Note: the PDK is modified. The flow below ran on IHP SG13G2 with a modified .lib file, in which the cells' delays, pin capacitances and power were randomly rescaled. The results are therefore not those of the original IHP SG13G2. The other PDK files (.lef, .gds, wire RC) are unchanged.

**config.mk**
```make
export PLATFORM = ihp-sg13g2
export DESIGN_NAME = bank_word_sequencer
export DESIGN_NICKNAME = d
export VERILOG_FILES = /design/src/rtl/bank_pkg.sv /design/src/rtl/bank_addr_incr.sv /design/src/rtl/bank_word_sequencer.sv
export SDC_FILE = /design/constraint.sdc
export NUM_CORES = 1
export LEC_CHECK = 0
export ABC_AREA = 1
export BUFFER_PORTS_ARGS = -buffer_cell sg13g2_buf_2
export CORE_MARGIN = 20
export CORE_UTILIZATION = 30
export CTS_CLUSTER_DIAMETER = 100
export DETAILED_ROUTE_END_ITERATION = 6
export LIB_FILES = /design/modified/sg13g2_stdcell_typ_1p20V_25C.lib
export PLACE_DENSITY = 0.51
export SETUP_SLACK_MARGIN = 0.02
export SKIP_LAST_GASP = 1
export SLEW_MARGIN = 30
export SYNTH_ARGS = -nofsm -noshare
export SYNTH_HDL_FRONTEND = slang
export SYNTH_SLANG_ARGS = --single-unit
```
**constraint.sdc**
```tcl
create_clock -name clk -period 2.8 [get_ports clk]
set_input_delay 0.14 -clock clk [delete_from_list [all_inputs] [get_ports clk]]
set_output_delay 0.14 -clock clk [all_outputs]
set_load 0.1 [all_outputs]
```
**src/rtl/bank_pkg.sv**
```systemverilog
// Shared constants and types for the bank word sequencer and decoder.
package bank_pkg;

  localparam int BANK_ADDR_W = 10;
  localparam int BANK_WORDS  = 1 << BANK_ADDR_W;

  typedef logic [BANK_ADDR_W-1:0] bank_word_t;

  typedef enum logic [1:0] {
    ST_IDLE  = 2'd0,
    ST_RUN   = 2'd1,
    ST_DRAIN = 2'd2
  } bank_state_t;

endpackage

```
**src/rtl/bank_addr_incr.sv**
```systemverilog
// Next word-select computation: wraps modulo the bank size or holds at the top word.
module bank_addr_incr #(
  parameter int ADDR_W = 10
) (
  input  logic [ADDR_W-1:0] addr,
  input  logic              wrap,
  output logic [ADDR_W-1:0] addr_next,
  output logic              at_top
);

  always_comb begin
    at_top    = (addr == {ADDR_W{1'b1}});
    addr_next = addr + 1'b1;
    if (at_top && !wrap)
      addr_next = addr;
  end

endmodule

```
**src/rtl/bank_word_sequencer.sv**
```systemverilog
// Burst address sequencer: one request per handshake, one sel per beat, plus one drain cycle.
//   state    | meaning
//   ST_IDLE  | waiting for a request, req_ready high
//   ST_RUN   | emitting beats, one per step_en
//   ST_DRAIN | decoder registers the final word; no live beat
module bank_word_sequencer
  import bank_pkg::*;
#(
  parameter int ADDR_W = BANK_ADDR_W,
  parameter int LEN_W  = BANK_ADDR_W
) (
  input  logic              clk,
  input  logic              rst,
  input  logic              req_valid,
  output logic              req_ready,
  input  logic [ADDR_W-1:0] req_addr,
  input  logic [LEN_W-1:0]  req_len,
  input  logic              req_write,
  input  logic              req_wrap,
  input  logic              step_en,
  output logic [ADDR_W-1:0] sel,
  output logic              sel_valid,
  output logic              sel_write,
  output logic              sel_last,
  output logic              busy,
  output logic              err_oob
);

  bank_state_t       state_q, state_d;
  logic [ADDR_W-1:0] sel_q;
  logic [ADDR_W-1:0] sel_next;
  logic [LEN_W-1:0]  beats_q;
  logic              wrap_q;
  logic              write_q;
  logic              err_q;
  logic              at_top;
  logic              accept;
  logic              advance;
  logic              last_beat;
  logic [ADDR_W:0]   span_end;

  bank_addr_incr #(.ADDR_W(ADDR_W)) u_incr (
    .addr      (sel_q),
    .wrap      (wrap_q),
    .addr_next (sel_next),
    .at_top    (at_top)
  );

  // One extra bit so addr+len past the top word is seen without overflow.
  assign span_end  = {1'b0, req_addr} + (ADDR_W+1)'(req_len);
  assign last_beat = (beats_q == '0) || (!wrap_q && at_top);
  assign accept    = (state_q == ST_IDLE) && req_valid;
  assign advance   = (state_q == ST_RUN) && step_en && !last_beat;

  always_ff @(posedge clk or posedge rst) begin
    if (rst)
      state_q <= ST_IDLE;
    else
      state_q <= state_d;
  end

  always_comb begin
    state_d   = state_q;
    req_ready = 1'b0;
    sel_valid = 1'b0;
    sel_last  = 1'b0;
    busy      = 1'b0;
    case (state_q)
      ST_IDLE: begin
        req_ready = 1'b1;
        if (req_valid)
          state_d = ST_RUN;
      end
      ST_RUN: begin
        sel_valid = 1'b1;
        sel_last  = last_beat;
        busy      = 1'b1;
        if (step_en && last_beat)
          state_d = ST_DRAIN;
      end
      ST_DRAIN: begin
        busy    = 1'b1;
        state_d = ST_IDLE;
      end
      default: state_d = ST_IDLE;
    endcase
  end

  always_ff @(posedge clk or posedge rst) begin
    if (rst) begin
      sel_q   <= '0;
      beats_q <= '0;
      wrap_q  <= 1'b0;
      write_q <= 1'b0;
      err_q   <= 1'b0;
    end else begin
      err_q <= 1'b0;
      if (accept) begin
        sel_q   <= req_addr;
        beats_q <= req_len;
        wrap_q  <= req_wrap;
        write_q <= req_write;
        err_q   <= !req_wrap && (span_end > {1'b0, {ADDR_W{1'b1}}});
      end else if (advance) begin
        sel_q   <= sel_next;
        beats_q <= beats_q - 1'b1;
      end
    end
  end

  assign sel       = sel_q;
  assign sel_write = write_q;
  assign err_oob   = err_q;

endmodule

```
**ihp-sg13g2_excerpts/config.mk**
```make
# Excerpt of ihp-sg13g2/config.mk
# The design's config.mk overrides what is set with ?=.
export DONT_USE_CELLS += \
sg13g2_lgcp_1 \
sg13g2_sighold \
sg13g2_slgcp_1 \
sg13g2_dfrbp_2
export IO_PLACER_V ?= Metal2
export IO_PLACER_H ?= Metal3
export MIN_ROUTING_LAYER    ?= Metal2
export MAX_ROUTING_LAYER    ?= Metal5
```
**ihp-sg13g2_excerpts/tech.lef**
```lef
# Excerpt of ihp-sg13g2/lef/sg13g2_tech.lef
LAYER Metal1
  TYPE ROUTING ;
  DIRECTION HORIZONTAL ;
  PITCH 0.42 ;
  WIDTH 0.16 ;
END Metal1
LAYER Metal2
  TYPE ROUTING ;
  DIRECTION VERTICAL ;
  PITCH 0.48 ;
  WIDTH 0.20 ;
END Metal2
LAYER Metal3
  TYPE ROUTING ;
  DIRECTION HORIZONTAL ;
  PITCH 0.42 ;
  WIDTH 0.20 ;
END Metal3
LAYER Metal4
  TYPE ROUTING ;
  DIRECTION VERTICAL ;
  PITCH 0.48 ;
  WIDTH 0.20 ;
END Metal4
LAYER Metal5
  TYPE ROUTING ;
  DIRECTION HORIZONTAL ;
  PITCH 0.42 ;
  WIDTH 0.20 ;
END Metal5
# Excerpt of ihp-sg13g2/lef/sg13g2_stdcell.lef
SITE CoreSite
  CLASS CORE ;
  SIZE 0.48 BY 3.78 ;
END CoreSite
```
**ihp-sg13g2_excerpts/setRC.tcl**
```tcl
# Excerpt of ihp-sg13g2/setRC.tcl
# Resistance in kohm and capacitance in pF, per um of wire. Final timing uses extracted values instead.
set_layer_rc -layer Metal2 -resistance 2.53519E-03 -capacitance 1.69121E-04
set_layer_rc -layer Metal3 -resistance 1.54329E-03 -capacitance 1.82832E-04
set_layer_rc -layer Metal4 -resistance 6.31424E-04 -capacitance 1.66454E-04
set_layer_rc -layer Metal5 -resistance 6.84051E-04 -capacitance 8.57431E-05
set_wire_rc -signal -resistance 2.07259E-03 -capacitance 1.73072E-04
set_wire_rc -clock -resistance 2.48603E-03 -capacitance 1.44812E-04
```
**ihp-sg13g2_excerpts/modified/cells.lib**
```liberty
/* modified .lib: these are not the original PDK's values */
/* An excerpt, not the whole library; the values are the modified ones that the flow read. It holds,
   for a selection of cell families, the type with the most total area after synthesis of run 1. It
   also covers part of the worst setup path after layout of run 1. Some of that path's arcs have
   their delay table, with only the index points near the path's slews and loads. The other tables
   are samples, cut to their first index points. Everything else is left out. */
/* /design/modified/sg13g2_stdcell_typ_1p20V_25C.lib (modified) */
library (sg13g2_stdcell_typ_1p20V_25C) {
  delay_model : table_lookup;
  capacitive_load_unit (1,pf);
  leakage_power_unit : "1pW";
  time_unit : "1ns";
  voltage_unit : "1V";
  input_threshold_pct_fall : 50;
  input_threshold_pct_rise : 50;
  nom_voltage : 1.2;
  output_threshold_pct_fall : 50;
  output_threshold_pct_rise : 50;
  slew_lower_threshold_pct_fall : 20;
  slew_lower_threshold_pct_rise : 20;
  slew_upper_threshold_pct_fall : 80;
  slew_upper_threshold_pct_rise : 80;
  power_lut_template (POWER_7x7ds1) {
    variable_1 : input_transition_time;
    variable_2 : total_output_net_capacitance;
  }
  lu_table_template (TIMING_DELAY_7x7ds1) {
    variable_1 : input_net_transition;
    variable_2 : total_output_net_capacitance;
  }
  power_lut_template (passive_POWER_7x1ds1) {
    variable_1 : input_transition_time;
  }
  cell (sg13g2_a21oi_1) {
    area : 9.072;
    cell_leakage_power : 123.635;
    pin (Y) {
      direction : "output";
      function : "!((A1*A2)+B1)";
      timing () {
        related_pin : "A1";
        timing_sense : negative_unate;
        timing_type : combinational;
        cell_rise (TIMING_DELAY_7x7ds1) {
          index_1 ("0.0186, 0.0966");
          index_2 ("0.001, 0.0234");
          values ( \
            "0.0361209, 0.137601", \
            "0.0559388, 0.162595" \
          );
        }
      }
      internal_power () {
        related_pin : "B1";
        rise_power (POWER_7x7ds1) {
          index_1 ("0.0186, 0.0966, 0.174");
          index_2 ("0.001, 0.0234, 0.039");
          values ( \
            "0.00114649, 0.00137523, 0.00135413", \
            "0.0011161, 0.00124801, 0.00127256", \
            "0.00119482, 0.00120887, 0.00123929" \
          );
        }
      }
    }
    pin (A1) {
      direction : "input";
      capacitance : 0.00385782;
    }
    pin (A2) {
      direction : "input";
      capacitance : 0.00390335;
    }
    pin (B1) {
      direction : "input";
      capacitance : 0.00368421;
    }
  }
  cell (sg13g2_and2_1) {
    area : 9.072;
    cell_leakage_power : 118.345;
    pin (X) {
      direction : "output";
      function : "(A*B)";
      timing () {
        related_pin : "A";
        timing_sense : positive_unate;
        timing_type : combinational;
        cell_rise (TIMING_DELAY_7x7ds1) {
          index_1 ("0.0186, 0.0966");
          index_2 ("0.001, 0.0234");
          values ( \
            "0.0497231, 0.101311", \
            "0.0738654, 0.126184" \
          );
        }
      }
    }
    pin (A) {
      direction : "input";
      capacitance : 0.00269511;
    }
    pin (B) {
      direction : "input";
      capacitance : 0.00268829;
    }
  }
  cell (sg13g2_buf_1) {
    area : 7.2576;
    pin (X) {
      direction : "output";
      function : "A";
      timing () {
        related_pin : "A";
        timing_sense : positive_unate;
        timing_type : combinational;
        cell_fall (TIMING_DELAY_7x7ds1) {
          index_1 ("0.0186, 0.0966");
          index_2 ("0.001, 0.0234, 0.039, 0.0648");
          values ( \
            "0.0331999, 0.0679713, 0.0899476, 0.126106", \
            "0.0538532, 0.0895457, 0.111564, 0.147751" \
          );
        }
      }
    }
    pin (A) {
      direction : "input";
      capacitance : 0.00210495;
    }
  }
  cell (sg13g2_buf_8) {
    area : 23.5872;
    cell_leakage_power : 824.301;
    pin (X) {
      direction : "output";
      function : "A";
    }
    pin (A) {
      direction : "input";
      capacitance : 0.00796618;
    }
  }
  cell (sg13g2_dfrbpq_1) {
    area : 48.9888;
    cell_leakage_power : 439.044;
    pin (Q) {
      direction : "output";
      function : "IQ";
      timing () {
        related_pin : "CLK";
        timing_sense : non_unate;
        timing_type : rising_edge;
        cell_rise (TIMING_DELAY_7x7ds1) {
          index_1 ("0.0186, 0.0966");
          index_2 ("0.0234, 0.039, 0.0648");
          values ( \
            "0.197185, 0.235736, 0.2997", \
            "0.231135, 0.269789, 0.333435" \
          );
        }
      }
    }
    pin (CLK) {
      direction : "input";
      capacitance : 0.00318513;
      internal_power () {
        rise_power (passive_POWER_7x1ds1) {
          index_1 ("0.0186, 0.0966");
          values ( \
            "0.00629668, 0.00607648" \
          );
        }
      }
    }
    pin (D) {
      direction : "input";
      capacitance : 0.00163256;
    }
    pin (RESET_B) {
      direction : "input";
      capacitance : 0.00584966;
    }
    ff (IQ,IQN) {
      clear : "RESET_B'";
      clocked_on : "CLK";
      next_state : "D";
    }
  }
  cell (sg13g2_inv_1) {
    area : 5.4432;
    cell_leakage_power : 56.7029;
    pin (Y) {
      direction : "output";
      function : "!(A)";
      timing () {
        related_pin : "A";
        timing_sense : negative_unate;
        timing_type : combinational;
        cell_rise (TIMING_DELAY_7x7ds1) {
          index_1 ("0.0186, 0.0966");
          index_2 ("0.001, 0.0234");
          values ( \
            "0.0154235, 0.0636727", \
            "0.0298751, 0.0955342" \
          );
        }
      }
    }
    pin (A) {
      direction : "input";
      capacitance : 0.00252336;
    }
  }
  cell (sg13g2_mux2_1) {
    area : 18.144;
    cell_leakage_power : 209.388;
    pin (X) {
      direction : "output";
      function : "(!S*A0)+(S*A1)";
      timing () {
        related_pin : "A0";
        timing_sense : positive_unate;
        timing_type : combinational;
        cell_rise (TIMING_DELAY_7x7ds1) {
          index_1 ("0.0186, 0.0966");
          index_2 ("0.001, 0.0234, 0.039");
          values ( \
            "0.0777625, 0.147273, 0.190965", \
            "0.112718, 0.182556, 0.226343" \
          );
        }
      }
    }
    pin (A0) {
      direction : "input";
      capacitance : 0.00258591;
    }
    pin (A1) {
      direction : "input";
      capacitance : 0.00268269;
    }
    pin (S) {
      direction : "input";
      capacitance : 0.00469679;
    }
  }
  cell (sg13g2_nand2_2) {
    area : 10.8864;
    cell_leakage_power : 187.896;
    pin (Y) {
      direction : "output";
      function : "!(A*B)";
      timing () {
        related_pin : "A";
        timing_sense : negative_unate;
        timing_type : combinational;
        cell_fall (TIMING_DELAY_7x7ds1) {
          index_1 ("0.0186, 0.0966, 0.174");
          index_2 ("0.001, 0.0468");
          values ( \
            "0.0247055, 0.114353", \
            "0.0433111, 0.151198", \
            "0.0538089, 0.1832" \
          );
        }
      }
    }
    pin (A) {
      direction : "input";
      capacitance : 0.00626261;
    }
    pin (B) {
      direction : "input";
      capacitance : 0.00639871;
    }
  }
  cell (sg13g2_nor2_1) {
    area : 7.2576;
    cell_leakage_power : 52.2418;
    pin (Y) {
      direction : "output";
      function : "!(A+B)";
      internal_power () {
        related_pin : "B";
        rise_power (POWER_7x7ds1) {
          index_1 ("0.0186, 0.0966");
          index_2 ("0.001, 0.0234, 0.039");
          values ( \
            "0.00201821, 0.00239569, 0.00239796", \
            "0.00194284, 0.00216684, 0.00219893" \
          );
        }
      }
    }
    pin (A) {
      direction : "input";
      capacitance : 0.00343597;
    }
    pin (B) {
      direction : "input";
      capacitance : 0.00329854;
    }
  }
  cell (sg13g2_nor3_1) {
    area : 9.072;
    pin (Y) {
      direction : "output";
      function : "!(A+B+C)";
      timing () {
        related_pin : "C";
        timing_sense : negative_unate;
        timing_type : combinational;
        cell_rise (TIMING_DELAY_7x7ds1) {
          index_1 ("0.0186, 0.0966, 0.174");
          index_2 ("0.001, 0.0234, 0.039");
          values ( \
            "0.0340814, 0.15866, 0.243361", \
            "0.0495554, 0.176898, 0.261931", \
            "0.0597666, 0.195701, 0.28054" \
          );
        }
      }
    }
    pin (A) {
      direction : "input";
      capacitance : 0.00340241;
    }
    pin (B) {
      direction : "input";
      capacitance : 0.00341515;
    }
    pin (C) {
      direction : "input";
      capacitance : 0.0032756;
    }
  }
  cell (sg13g2_o21ai_1) {
    area : 9.072;
    cell_leakage_power : 88.648;
    pin (Y) {
      direction : "output";
      function : "!((A1+A2)*B1)";
      timing () {
        related_pin : "A1";
        timing_sense : negative_unate;
        timing_type : combinational;
        cell_rise (TIMING_DELAY_7x7ds1) {
          index_1 ("0.0186, 0.0966");
          index_2 ("0.001, 0.0234, 0.039");
          values ( \
            "0.046789, 0.156539, 0.231689", \
            "0.0667438, 0.179222, 0.25457" \
          );
        }
      }
    }
    pin (A1) {
      direction : "input";
      capacitance : 0.0034727;
    }
    pin (A2) {
      direction : "input";
      capacitance : 0.00344082;
    }
    pin (B1) {
      direction : "input";
      capacitance : 0.00330592;
    }
  }
  cell (sg13g2_xnor2_1) {
    area : 14.5152;
    cell_leakage_power : 163.604;
    pin (Y) {
      direction : "output";
      function : "!(A^B)";
      timing () {
        related_pin : "A";
        timing_sense : non_unate;
        timing_type : combinational;
        cell_rise (TIMING_DELAY_7x7ds1) {
          index_1 ("0.0186, 0.0966, 0.174");
          index_2 ("0.001, 0.0234, 0.039");
          values ( \
            "0.0435169, 0.149132, 0.221078", \
            "0.0655502, 0.174866, 0.247103", \
            "0.0792378, 0.197094, 0.269954" \
          );
        }
      }
    }
    pin (A) {
      direction : "input";
      capacitance : 0.00573423;
    }
    pin (B) {
      direction : "input";
      capacitance : 0.00519008;
    }
  }
}
```
(results with the modified .lib)
# After elaboration in Yosys (flattened, before gate mapping)
# Index checks and enable logic that the tools add are counted.
# word_totals
wordCells	45
inputBits	26
regBits	25
output_inout_bits	16
# op_classes
magnitude_cmp	1
n_mux	13
reduce_logical	16
n_eq_ne	6
n_addsub	3
# op_table
op	n
$mux 10	5
$add 10x10->11	1
$gt 11x10->1 const B	1
$add 10x1->10 const B	1
$eq 10x10->1 const B	1
$logic_not 10->1	1
$sub 10x1->10 const B	1
$logic_and 1x1->1	6
$mux 1	5
$mux 2	2
$ne 2x2->1 const B	2
$pmux 2 s2	1
$reduce_and 2->1	2
$logic_not 1->1	3
$eq 2x1->1 const B	1
$eq 2x2->1 const B	1
$logic_not 2->1	1
$ne 2x1->1 const B	1
$reduce_bool 2->1	1
$reduce_or 2->1	1
$logic_or 1x1->1	1

# Logic depth before layout (Yosys ltp)
# Gate-level depths: netlist of run 1.
# depth
word_depth	7
ltp_mapped	12
ltp_nobuf	11

# Cells and area by module
# A second synthesis of run 1 with hierarchy kept.
# hier_totals
hier_cells	276
hier_area_um2	3340.2
# modules_own_cells
module	instances	cells_per_inst	area_per_inst_um2
bank_word_sequencer	1	227	2926.5
bank_addr_incr	1	49	413.7

# Worst setup path before layout of run 1
# OpenSTA, ideal clock, no wires.
# synth_timing
path_type	register to output
start	register sel_q[0] (netlist: sel[0])
end	output port sel_last
stages_incl_launch_ff	9
t_arrival_ns	1.350
slack_ns	1.310
cell_sequence	dfrbpq_1 -> nand2_2 -> nor4_2 -> nand2_2 -> nor3_2 -> nand2_2 -> nor3_2 -> nor2_1 -> nor2b_1
# synth_via
elab_chain_len	4
# synth_rtl
item	line_no	text
start, declared	bank_word_sequencer.sv:30	logic [ADDR_W-1:0] sel_q;
start signal, assigned	bank_word_sequencer.sv:99	sel_q <= req_addr;
start signal, assigned	bank_word_sequencer.sv:105	sel_q <= sel_next;
$eq 10x10->1	bank_addr_incr.sv:12	at_top = (addr == {ADDR_W{1'b1}});
$logic_and 1x1->1	bank_word_sequencer.sv:51	assign last_beat = (beats_q == '0) || (!wrap_q && at_top);
$logic_or 1x1->1	bank_word_sequencer.sv:51	
$mux 1	bank_word_sequencer.sv:68	case (state_q)
end, declared	bank_word_sequencer.sv:24	output logic sel_last,
# Every way passes these cells.

# Worst setup path in the final report of run 1
# layout_timing
start	register sel_q[0] (netlist: sel[0])
end	register beats_q[9]
# layout_via
elab_chain_len	6
# layout_rtl
item	line_no	text
$eq 10x10->1	bank_addr_incr.sv:12	
$logic_and 1x1->1	bank_word_sequencer.sv:51	
$logic_or 1x1->1	bank_word_sequencer.sv:51	
$logic_not 1->1	bank_word_sequencer.sv:53	assign advance = (state_q == ST_RUN) && step_en && !last_beat;
$logic_and 1x1->1	bank_word_sequencer.sv:53	
$reduce_bool 2->1 (no line)	--	
end signal, assigned	bank_word_sequencer.sv:100	beats_q <= req_len;
end signal, assigned	bank_word_sequencer.sv:106	beats_q <= beats_q - 1'b1;
end, declared	bank_word_sequencer.sv:32	logic [LEN_W-1:0] beats_q;
# Every way passes these cells.
# A chain may end at the register's enable or synchronous reset.

# Cells and area after synthesis of run 1, for the excerpt's cell types
# synth_cells_by_type
lib_cell	n	area_um2
dfrbpq_1	25	1224.7
nor2_1	64	464.5
nor3_1	39	353.8
a21oi_1	20	181.4
inv_1	24	130.6
buf_8	2	47.2
buf_1	6	43.5
nand2_2	4	43.5
xnor2_1	3	43.5
and2_1	3	27.2
mux2_1	1	18.1
o21ai_1	2	18.1
types not in the excerpt (10)	48	507.8
total	241	3104.2

# Cell delays on the worst setup path of the routed design of run 1
# With extracted wires. A load is pins plus wire; the timer also models wire resistance, so a delay can differ from the table's value at that load.
# layout_launch
path_type	register to register
launch_clock_arrival_ns	0.1182
# layout_path_arcs
lib_cell	pins	edges	input_wire_delay_ns	in_slew_ns	fanout	load_pF	arc_delay_ns	out_arrival_ns
dfrbpq_1	CLK to Q	rise to rise	0.0000	0.0328	6	0.0318	0.2238	0.3420
nand2_2	A to Y	rise to fall	0.0003	0.1195	3	0.0154	0.0824	0.4247
nor4_2	D to Y	fall to rise	0.0001	0.0632	3	0.0165	0.1057	0.5306
nand2_2	A to Y	rise to fall	0.0002	0.1199	4	0.0195	0.0924	0.6232
nor3_2	C to Y	fall to rise	0.0003	0.0736	3	0.0158	0.0812	0.7047
nand2_2	A to Y	rise to fall	0.0002	0.0837	3	0.0149	0.0719	0.7768
nor3_2	C to Y	fall to rise	0.0001	0.0568	2	0.0093	0.0593	0.8362
nor3_1	C to Y	rise to fall	0.0001	0.0595	8	0.0373	0.0796	0.9159
buf_1	A to X	fall to fall	0.0001	0.0816	7	0.0402	0.1085	1.0244
buf_1	A to X	fall to fall	0.0005	0.0818	8	0.0347	0.1012	1.1262
nor3_1	C to Y	fall to rise	0.0003	0.0713	1	0.0041	0.0621	1.1886
nor2_1	A to Y	rise to fall	0.0000	0.0594	1	0.0040	0.0293	1.2180
inv_1	A to Y	fall to rise	0.0000	0.0190	1	0.0032	0.0202	1.2382
# layout_path_end
t_arrival_ns	1.2383
required_ns	2.8179
slack_ns	1.5797

(results with the modified .lib)
==> results by group, run 1 <==
Clocking
  • Clock slew at reported path FFs: roughly 0.030 ns
  • Clock Sink Count: 25
  • Clk root buf: buf_4
  • CTS Hold Buffers Added: 0
  • CTS tree: built
  • Num CTS Buffers: 5
  • Post-CTS setup repair buffer count: 0
  • Worst-Skew Late Latency: ~0.12 ns
  • CTS Buffer Depth: 2
  • Post-CTS sizing: 0
  • H-tree levels: 2

Min path
  • Hold endpoint: err_oob
  • Min-delay src: req_wrap
  • Hold Crit Class: input port to flip-flop
  • Hold Path Stages: 3

Drt
  • Vias per cell: roughly 5.5
  • DR vias: ~1600
  • ANT nets after route: 0
  • WL/cell: ~22 um
  • Wire length on Metal3: 3150 um
  • DR iter-0 viols: 61
  • Drc violations: 0
  • WL Metal4: ~44 um
  • DRT Metal2 WL: between 3000 and 4000 um
  • DRT Wirelength: 6550 um
  • Drt pass-1 iters: 4

Logic synthesis
  • Synth Net Count: between 200 and 300
  • Post-synthesis register bit count: 25
  • Yosys warning total: 1
  • Register area share after synthesis: around 40%
  • Synth Area per Inst: around 13 um^2
  • Post-Synthesis Cell Area: between 3000 and 4000 um^2
  • Yosys cell types: 22
  • Synth top area cells: dfrbpq_1, nor2_1, nor3_1
  • Syn Inst Count: 241
  • Area share of the largest cell type after synthesis: 39.5%
  • Most common cell in the synthesized netlist: nor2_1
  • Synth area leader: dfrbpq_1
  • Post-synth top cells: nor2_1, nor3_1, nor2b_1, dfrbpq_1, inv_1
  • Ys flop type: dfrbpq_1

Setup path
  • Setup slack on the worst flop-to-flop path: about 1.6 ns
  • Crit end category: flip-flop
  • Reg2Reg Depth: 12
  • Buffers & Inverters on Critical Path: 3
  • Critical Path AT: about 1.2 ns
  • Most Frequent Cell on Critical Path: nand2_2
  • Critical Path Slowest Stage Cell: dfrbpq_1
  • Critical path's top delay family: simple AND/OR/NAND/NOR gates
  • Startpoint types: flip-flop
  • Worst Setup Path Type: flip-flop to flip-flop
  • CP max FO: 8
  • Reg2reg end: beats_q[9]
  • R2r startpoint: sel[0]
  • Critical-path cell list: nand2_2 > nor4_2 > nand2_2 > nor3_2 > nand2_2 > nor3_2 > nor3_1 > buf_1 > buf_1 > nor3_1 > nor2_1 > inv_1
  • CP required: about 2.8 ns
  • Max incr delay on CP: between 0.2 and 0.25 ns

Place
  • Hpwl dp: 5450 um
  • Routability congestion estimate from global placement: about 0.51
  • DP Area: between 3000 and 4000 um^2
  • Port Buf Inserts: between 40 and 50
  • Dpl cells: 289

Power
  • Worst VDD drop: about 2900 uV
  • Int Pwr: slightly below 0.0007 W
  • Logic pwr share: a little under three fifths
  • Clock power frac: a little under an eighth
  • Flop pwr share: around a third
  • PwrDens: about 400 nW/um^2
  • Total Power: around 0.0014 W
  • Sw Pwr: between 0.0007 and 0.0008 W
  • Sw Share: around half
  • Leak Pwr: 269 nW

Layout
  • ANT cells: 0
  • Area growth, synth to finish: 16.0%
  • Ratio of cells with drive above 1 in the final layout: 20.5%
  • Final net count: 322
  • Non-filler instance count after layout: 297
  • Fill cells: roughly 700
  • Final Instance Area: about 3600 um^2

GRT
  • Grt total ovfl: 0
  • GRT Total Usage: ~4.5%
  • Pin count of the biggest net entering global routing: 9
  • First-pass GRT wire length: roughly 10000 um
  • Vias in the first global route: ~1700
  • Initial antenna violation count: 0

STA
  • Setup violators final: 0
  • Final period utilization: between 40% and 50%
  • Worst hold slack: approximately 0.15 ns
  • Pin slew with the least headroom to its limit: ~0.31 ns
  • Clk_skew: 0.00416 ns
  • Max Freq: between 800 and 900 MHz
  • Max-fanout violation count: 0
  • RSZ-0062 raised after global routing: false
  • Setup TNS: 0 ns
  • Final min period: ~1.2 ns
  • Fin. Hold Viols: 0
  • Pins Over Slew Limit: 0
  • Slew margin rel.: 87.6%

Status
  • Status: completed

Floorplanning
  • Die width: around 140 um
  • Die area: 20100 um^2
  • Row cnt: 26
  • IO Count: 42
  • Initial Utilization: 31.2%
  • Die height: approximately 140 um
  • Core Region: about 10000 um^2
  • Tap cells: 0

Job
  • MaxCap Viol Count: 0
-- cell usage in the layout, fill, tap and decap left out --
cell type / count
xnor2_1: 3
nor3_2: 4
a22oi_1: 5
buf_4: 8
nor2b_1: 26
inv_2: 1
nor4_2: 2
and2_1: 3
xor2_1: 2
nand2_2: 4
nor2b_2: 1
buf_2: 41
nand2_1: 5
a21oi_1: 20
nor3_1: 39
nor2_1: 64
inv_1: 24
buf_1: 17
o21ai_1: 2
dfrbpq_1: 25
mux2_1: 1
-- per-layer routing --
layer	global-route usage (%)	vias to the layer above	part of all wire [%]
Metal4	0	0	0.67
Metal5	0	-	0
Metal2	10.2	703	51
Metal3	8.11	10	48
Metal1	-	908	-
-- area by class of cell --
cell class	count	area (um^2)	area share, %
timing repair buffer	58	495	13.8
sequential	25	1220	34.0
inverter	25	138	3.83
clock buffer	8	116	3.22
multi-input combinational	181	1630	45.2
-- cells by family (layout without fill, tap and decap cells) --
logic type,after synthesis,count (layout),share of synthesized area [%]
AOI/OAI and AO/OA,27,27,8.18
muxes,1,1,0.584
and+or+nand+nor,148,148,41.3
xor gates and xnor gates,5,5,2.34
buffers and inverters,35,91,8.12
DFF,25,25,39.5
-- metrics by stage --
stage / setup slack (ns) / utilization [%]
final: 1.58 / 36.2
after global routing: 1.45 / 36.2
after CTS: 1.56 / 36.2
after detailed placement: 1.58 / 35.0
after global placement: 1.65 / 35.0
after floorplan: 1.31 / -
-- power groups by stage --
stage	combinational, W	clock (W)	sequential [W]
4_1_cts	0.000799	0.000177	0.000476
3_5_place_dp	0.000796	0	0.000477
5_1_grt	0.000863	0.000188	0.000489
3_3_place_gp	0.000802	0	0.000478
6_report	0.000789	0.000169	0.000474
2_1_floorplan	0.000422	0	0.000697
-- worst min-delay path, delay by kind of cell --
kind	cells	cell delay, ns
buffers and inverters	1	0.04
AND/OR/NAND/NOR	2	0.07
-- state kept, by name, summed over array words and instances, names as in the netlist --
register and count:
sel_write 1, beats_q 10, err_oob 1, sel 10
wrap_q 1, state_q 2
-- how the worst max path moves through the flow --
stage           start          to  slack (ns)  cells past startpoint
2_1_floorplan  sel[0]    sel_last        1.31                      8
3_3_place_gp   sel[0]  beats_q[3]        1.65                     12
3_5_place_dp   sel[0]  beats_q[9]        1.58                     12
4_1_cts        sel[0]  beats_q[9]        1.56                     12
5_1_grt        sel[0]  beats_q[9]        1.45                     12
6_report       sel[0]  beats_q[9]        1.58                     12
Power figures use the tool's default switching activity.
==> run 2: changes to the inputs <==
--- a/config.mk
+++ b/config.mk
@@ -12,7 +12,7 @@
 export CTS_CLUSTER_DIAMETER = 100
 export DETAILED_ROUTE_END_ITERATION = 6
 export LIB_FILES = /design/modified/sg13g2_stdcell_typ_1p20V_25C.lib
-export PLACE_DENSITY = 0.51
+export PLACE_DENSITY = 0.53
 export SETUP_SLACK_MARGIN = 0.02
 export SKIP_LAST_GASP = 1
 export SLEW_MARGIN = 30
==> constraint.sdc (replaced) <==
create_clock -name clk -period 1 [get_ports clk]
set_input_delay 0.05 -clock clk [delete_from_list [all_inputs] [get_ports clk]]
set_output_delay 0.05 -clock clk [all_outputs]
set_load 0.1 [all_outputs]
(results with the modified .lib)
==> run 2 against run 1 <==
The run now ends with setup timing unresolved. Cell count rose by 12%. Sequential share of layout area fell by 3.3 points. Power grew to 3.0 times the previous value. Critical path depth rose by 5. Via count increased by 8.8%. Sequential power grew to 2.7 times the previous value. Fmax is 20% higher. Worst hold slack worse by 0.089 ns. Register-to-register slack lost 1.6 ns. Critical path type unchanged.
==> results by group, run 2 (synthesis results as in run 1) <==
Place
  • Pre-CTS setup slack: 0.0379 ns (-1.55 ns)
  • Hpwl dp: 5560 um (+1.9%)
  • Port Buf Inserts: 41 (unchanged)
  • Routability congestion estimate from global placement: 0.510 (unchanged)
  • DP Area: 3710 um^2 (+6.5%)

Floorplanning
  • Core Region: 9950 um^2 (unchanged)
  • Tap cells: 0 (unchanged)
  • Die area: 20100 um^2 (unchanged)
  • Row cnt: 26 (unchanged)
  • Die width: 142 um (unchanged)
  • Die height: 142 um (unchanged)
  • Initial Utilization: 31.2% (unchanged)
  • IO Count: 42 (unchanged)

STA
  • Max-fanout violation count: 0 (unchanged)
  • Max Freq: 982 MHz (+20%)
  • Final worst slack: -0.0179 ns (-1.60 ns)
  • Clk_skew: 0.00562 ns (+0.00146 ns)
  • Final period utilization: 102% (+58 points)
  • Fin. Hold Viols: 0 (unchanged)
  • Pins Over Slew Limit: 0 (unchanged)
  • Slew margin rel.: 92.4% (+4.8 points)
  • Pin slew with the least headroom to its limit: 0.191 ns (-0.121 ns)
  • RSZ-0062 raised after global routing: true
  • Final min period: 1.02 ns (-0.202 ns)
  • Setup violators final: 1 (+1)

Clocking
  • H-tree levels: 2 (unchanged)
  • Clock Sink Count: 25 (unchanged)
  • Clk root buf: buf_4
  • CTS Buffer Depth: 2 (unchanged)
  • CTS Hold Buffers Added: 0 (unchanged)
  • Clock slew at reported path FFs: 0.03 ns (about the same)
  • CTS tree: built
  • Num CTS Buffers: 5 (unchanged)
  • Worst-Skew Late Latency: 0.12 ns (about the same)

Layout
  • Most frequent cells in the layout: nor2_1, buf_2, buf_1
  • Final net count: 358 (+11%)
  • Commonest non-fill, non-tap cell in the layout: nor2_1
  • Final Instance Area: 4010 um^2 (+11%)
  • ANT cells: 0 (unchanged)
  • Util after Layout: 40.3% (+4.1 points)
  • Area growth, synth to finish: 29.3%
  • Ratio of cells with drive above 1 in the final layout: 25.2% (+4.7 points)

Setup path
  • Worst Setup Path Type: flip-flop to flip-flop
  • R2r startpoint: sel[0]
  • Critical Path AT: 1.04 ns (-0.20 ns)
  • Startpoint types: flip-flop
  • Setup slack on the worst flop-to-flop path: -0.02 ns (-1.60 ns)
  • Reg2reg end: sel[4]
  • Crit end category: flip-flop
  • Reg2Reg Depth: 17 (+5)
  • CP max FO: 2 (-6)
  • CP required: 1.02 ns (-1.80 ns)
  • Crit path from: sel[0]

Drt
  • Vias per cell: 5.29 (-3.0%)
  • DRT Wirelength: 7040 um (+7.6%)
  • Wire length on Metal3: 3340 um (+5.9%)
  • WL/cell: 21.2 um (-4.0%)
  • ANT nets after route: 0 (unchanged)
  • Drc violations: 0 (unchanged)
  • Drt pass-1 iters: 4 (unchanged)
  • WL Metal4: 79 um (+80%)
  • DRT Metal2 WL: 3620 um (+8.2%)
  • DR vias: 1763 (+8.8%)
  • DR iter-0 viols: 68 (+11%)

Power
  • PwrDens: 1080 nW/um^2 (+170%)
  • Worst VDD drop: 10800 uV (+270%)
  • Leak Pwr: 262 nW (-2.5%)

GRT
  • Vias in the first global route: 1819 (+8.0%)
  • First-pass GRT wire length: 10700 um (+5.0%)
  • Initial antenna violation count: 0 (unchanged)
  • Pin count of the biggest net entering global routing: 9 (unchanged)
  • GRT Total Usage: 4.75% (+0.23 points)
  • Grt total ovfl: 0 (unchanged)

Status
  • Status: finished with violations
  • Violated checks: setup timing

Min path
  • Hold Path Stages: 3 (unchanged)
  • Hold Crit Class: input port to flip-flop
  • Hold endpoint: err_oob
  • Min-delay src: req_wrap

Job
  • MaxCap Viol Count: 0 (unchanged)
run 2: changes by cell type in the layout (fill, tap and decap cells not counted), sizes merged:
cell / delta
buf: +36
run 2: power by group:
part / internal, W / switching, W / total, W
Combinational: 0.000835 / 0.00172 / 0.00255
Clock: 0.000235 / 0.000257 / 0.000493
Sequential: 0.00108 / 0.000211 / 0.00129
Total: 0.00215 / 0.00219 / 0.00433
run 2: cell type report:
cell class,count,area (um^2)
inverter,25,138
timing repair buffer,94,869
multi-input combinational,181,1660
sequential,25,1230
fill,682,5940
clock buffer,8,116
run 2: how the worst max path moves through the flow:
stage	endpoint	depth (start not counted)
after CTS	sel[2]	11
after global routing	sel[4]	17
final	sel[4]	17
after floorplan	beats_q[9]	12
after detailed placement	sel[2]	11
after global placement	beats_q[3]	11
run 2: through the flow:
stage          setup TNS [ns]  instances  hold slack [ns]  total power, W
2_1_floorplan           -1.17        241            0.136         0.00316
3_3_place_gp                0        307            0.183         0.00368
3_5_place_dp                0        307            0.186         0.00368
4_1_cts                     0        315           0.0547         0.00419
5_1_grt                 -1.28        333           0.0582         0.00464
6_report              -0.0179        333           0.0609         0.00433
run 2: worst max-delay path, stage by stage (launching register included):
cell and delay, ns:
dfrbpq_2 0.17, nand2_2 0.06, buf_1 0.04, buf_1 0.04, buf_1 0.04, buf_1 0.04, buf_1 0.04, buf_1 0.05
buf_1 0.04, buf_1 0.04, buf_1 0.04, buf_1 0.04, nor3_1 0.08, nor2_1 0.03, nor3_1 0.06, a21oi_1 0.03
nor2b_1 0.05, nor2_1 0.03
run 2: what timing repair did:
action,4_1_cts,5_1_grt
endpoints found under the setup margin,3,21
hold endpoints to repair,0,0
pin swaps,1,5
resized for setup,2,8
gates cloned,0,0
setup buffers,0,18
run 2: per-layer routing:
layer,vias up,part of all wire [%],GRT usage (%)
Metal5,-,0,0
Metal3,24,47,8.45
Metal2,760,51,10.8
Metal1,979,-,-
Metal4,0,1.1,0
==> run 3: changes to the inputs <==
--- a/config.mk
+++ b/config.mk
@@ -7,12 +7,13 @@
 export LEC_CHECK = 0
 export ABC_AREA = 1
 export BUFFER_PORTS_ARGS = -buffer_cell sg13g2_buf_2
+export CORE_ASPECT_RATIO = 1.5
 export CORE_MARGIN = 20
 export CORE_UTILIZATION = 30
 export CTS_CLUSTER_DIAMETER = 100
 export DETAILED_ROUTE_END_ITERATION = 6
 export LIB_FILES = /design/modified/sg13g2_stdcell_typ_1p20V_25C.lib
-export PLACE_DENSITY = 0.53
+export PLACE_DENSITY = 0.55
 export SETUP_SLACK_MARGIN = 0.02
 export SKIP_LAST_GASP = 1
 export SLEW_MARGIN = 30
(results with the modified .lib)
==> run 3 against run 2 <==
The run now ends clean. Largest cell class unchanged. Critical path depth shrank 6. Highest routed layer unchanged. Clock skew decreased by 0.0029 ns. Critical endpoint unchanged. Largest power group unchanged. Register-to-register slack better by 0.07 ns.
==> results by group, run 3 (synthesis results as in run 1) <==
Status
  • Status: completed

Layout
  • Most frequent cells in the layout: nor2_1, buf_2, nor3_1
  • FF+latch area: 1230 um^2 (unchanged)
  • Commonest non-fill, non-tap cell in the layout: nor2_1
  • Area growth, synth to finish: 22.7%
  • Final net count: 341 (-4.7%)
  • Final Instance Area: 3810 um^2 (-5.1%)
  • Area occupied by multi-input gates: 1660 um^2 (unchanged)
  • Ratio of cells with drive above 1 in the final layout: 25.3% (+0.091 points)
  • Fill cells: 675 (-1.0%)
  • ANT cells: 0 (unchanged)

Setup path
  • Critical Path Slowest Stage Cell: dfrbpq_2
  • CP required: 1.02 ns (about the same)
  • Reg2reg end: sel[4]
  • Startpoint types: flip-flop
  • Setup slack on the worst flop-to-flop path: 0.06 ns (+0.07 ns)
  • Reg2Reg Depth: 11 (-6)
  • Critical Path AT: 0.96 ns (-0.08 ns)
  • Worst Setup Path Type: flip-flop to flip-flop
  • Crit end category: flip-flop
  • Max incr delay on CP: 0.19 ns (+0.02 ns)
  • Critical-path cell list: nand2_2 > nor4_2 > nand2_2 > nor3_2 > nand2_2 > nor3_2 > nor3_2 > nor2b_2 > buf_2 > nor2b_1 > nor2_1
  • R2r startpoint: sel[1]
  • CP max FO: 6 (+4)

STA
  • Max Freq: 1060 MHz (+7.8%)
  • Pin slew with the least headroom to its limit: 0.172 ns (-0.0183 ns)
  • Max-fanout violation count: 0 (unchanged)
  • RSZ-0062 raised after global routing: true
  • Fin. Hold Viols: 0 (unchanged)
  • Final min period: 0.944 ns (-0.0737 ns)
  • Clk_skew: 0.00268 ns (-0.00294 ns)
  • Final period utilization: 94.4% (-7.4 points)
  • Pins Over Slew Limit: 0 (unchanged)
  • Setup violators final: 0 (-1)
  • Setup TNS: 0 ns (+0.0179 ns)
  • Final worst slack: 0.0558 ns (+0.0737 ns)
  • Slew margin rel.: 93.1% (+0.73 points)

Power
  • PwrDens: 1090 nW/um^2 (+1.2%)
  • Worst VDD drop: 6260 uV (-42%)
  • Leak Pwr: 269 nW (+2.8%)

Min path
  • Hold Crit Class: input port to flip-flop
  • Min-delay src: req_wrap
  • Hold Path Stages: 3 (unchanged)
  • Hold endpoint: err_oob

Drt
  • DRT Wirelength: 6890 um (-2.2%)
  • ANT nets after route: 0 (unchanged)
  • Vias per cell: 5.32 (+0.48%)
  • WL/cell: 21.8 um (+3.1%)
  • Drc violations: 0 (unchanged)
  • DR iter-0 viols: 81 (+19%)
  • Drt pass-1 iters: 4 (unchanged)
  • DR vias: 1681 (-4.7%)

Floorplanning
  • Initial Utilization: 31.1% (-0.10 points)
  • Die height: 165 um (+16%)
  • Die width: 123 um (-13%)
  • Core Region: 9990 um^2 (+0.33%)
  • Row cnt: 32 (+23%)
  • Tap cells: 0 (unchanged)
  • Die area: 20300 um^2 (+0.84%)
  • IO Count: 42 (unchanged)

Clocking
  • Worst-Skew Late Latency: 0.12 ns (about the same)
  • Num CTS Buffers: 5 (unchanged)
  • CTS Buffer Depth: 2 (unchanged)
  • CTS tree: built
  • Clock slew at reported path FFs: 0.03 ns (about the same)
  • CTS Hold Buffers Added: 0 (unchanged)
  • Clk root buf: buf_4
  • H-tree levels: 2 (unchanged)
  • Clock Sink Count: 25 (unchanged)

Place
  • Hpwl dp: 5500 um (-1.0%)
  • DP Area: 3630 um^2 (-2.1%)
  • Pre-CTS setup slack: 0.0571 ns (+0.0192 ns)
  • Routability congestion estimate from global placement: 0.492 (-3.6%)
  • Port Buf Inserts: 41 (unchanged)

GRT
  • First-pass GRT wire length: 10700 um (+0.68%)
  • Grt total ovfl: 0 (unchanged)
  • Vias in the first global route: 1746 (-4.0%)
  • Pin count of the biggest net entering global routing: 9 (unchanged)
  • GRT Total Usage: 4.73% (-0.015 points)
  • Initial antenna violation count: 0 (unchanged)

Job
  • MaxCap Viol Count: 0 (unchanged)
[run 3: metal layers]
| layer | global-route usage [%] | up-vias | routed length (um) |
|---|---|---|---|
| Metal5 | 0 | - | 0 |
| Metal4 | 0 | 0 | 96 |
| Metal3 | 6.36 | 24 | 2450 |
| Metal2 | 13.7 | 714 | 4340 |
| Metal1 | - | 943 | - |
[run 3: through the flow]
step / power (W) / utilization [%] / cells / hold WS, ns
2_1_floorplan: 0.00316 / - / 241 / 0.136
3_3_place_gp: 0.00364 / 36.4 / 305 / 0.177
3_5_place_dp: 0.00364 / 36.4 / 305 / 0.179
4_1_cts: 0.00415 / 37.6 / 313 / 0.0490
5_1_grt: 0.00447 / 38.2 / 316 / 0.0479
6_report: 0.00416 / 38.2 / 316 / 0.0552
[run 3: area by class of cell]
| type | instances | area share, % |
|---|---|---|
| Timing Repair Buffer | 77 | 17.5 |
| Multi-Input combinational cell | 181 | 43.5 |
| Inverter | 25 | 3.62 |
| Clock buffer | 8 | 3.05 |
| Sequential cell | 25 | 32.4 |
[run 3: worst max-delay path by stage]
stage / slack [ns] / start / endpoint / cells after the start
after floorplan: -0.07 / sel[0] / beats_q[9] / 12
after global placement: 0.09 / sel[1] / beats_q[9] / 11
after detailed placement: 0.06 / sel[1] / beats_q[9] / 11
after CTS: 0.02 / sel[1] / sel_last / 9
after global routing: -0.003 / sel[1] / sel_last / 9
final: 0.06 / sel[1] / sel[4] / 11
[run 3: where the power goes]
part | switching, W | internal, W
clock | 0.000252 | 0.000235
combinational | 0.00165 | 0.000714
sequential | 0.000232 | 0.00108
total | 0.00214 | 0.00203
[run 3: what timing repair did]
item | CTS | global route
endpoints found under the setup margin | 1 | 21
pin swaps | 0 | 0
resized for setup | 2 | 9
cloned | 0 | 0
setup buffers | 0 | 3
[run 3: worst max-delay path, delay by kind of cell (launching register included)]
family        cells  cell delay, ns
buf+inv           1            0.08
flops             1            0.19
simple gates     10            0.56
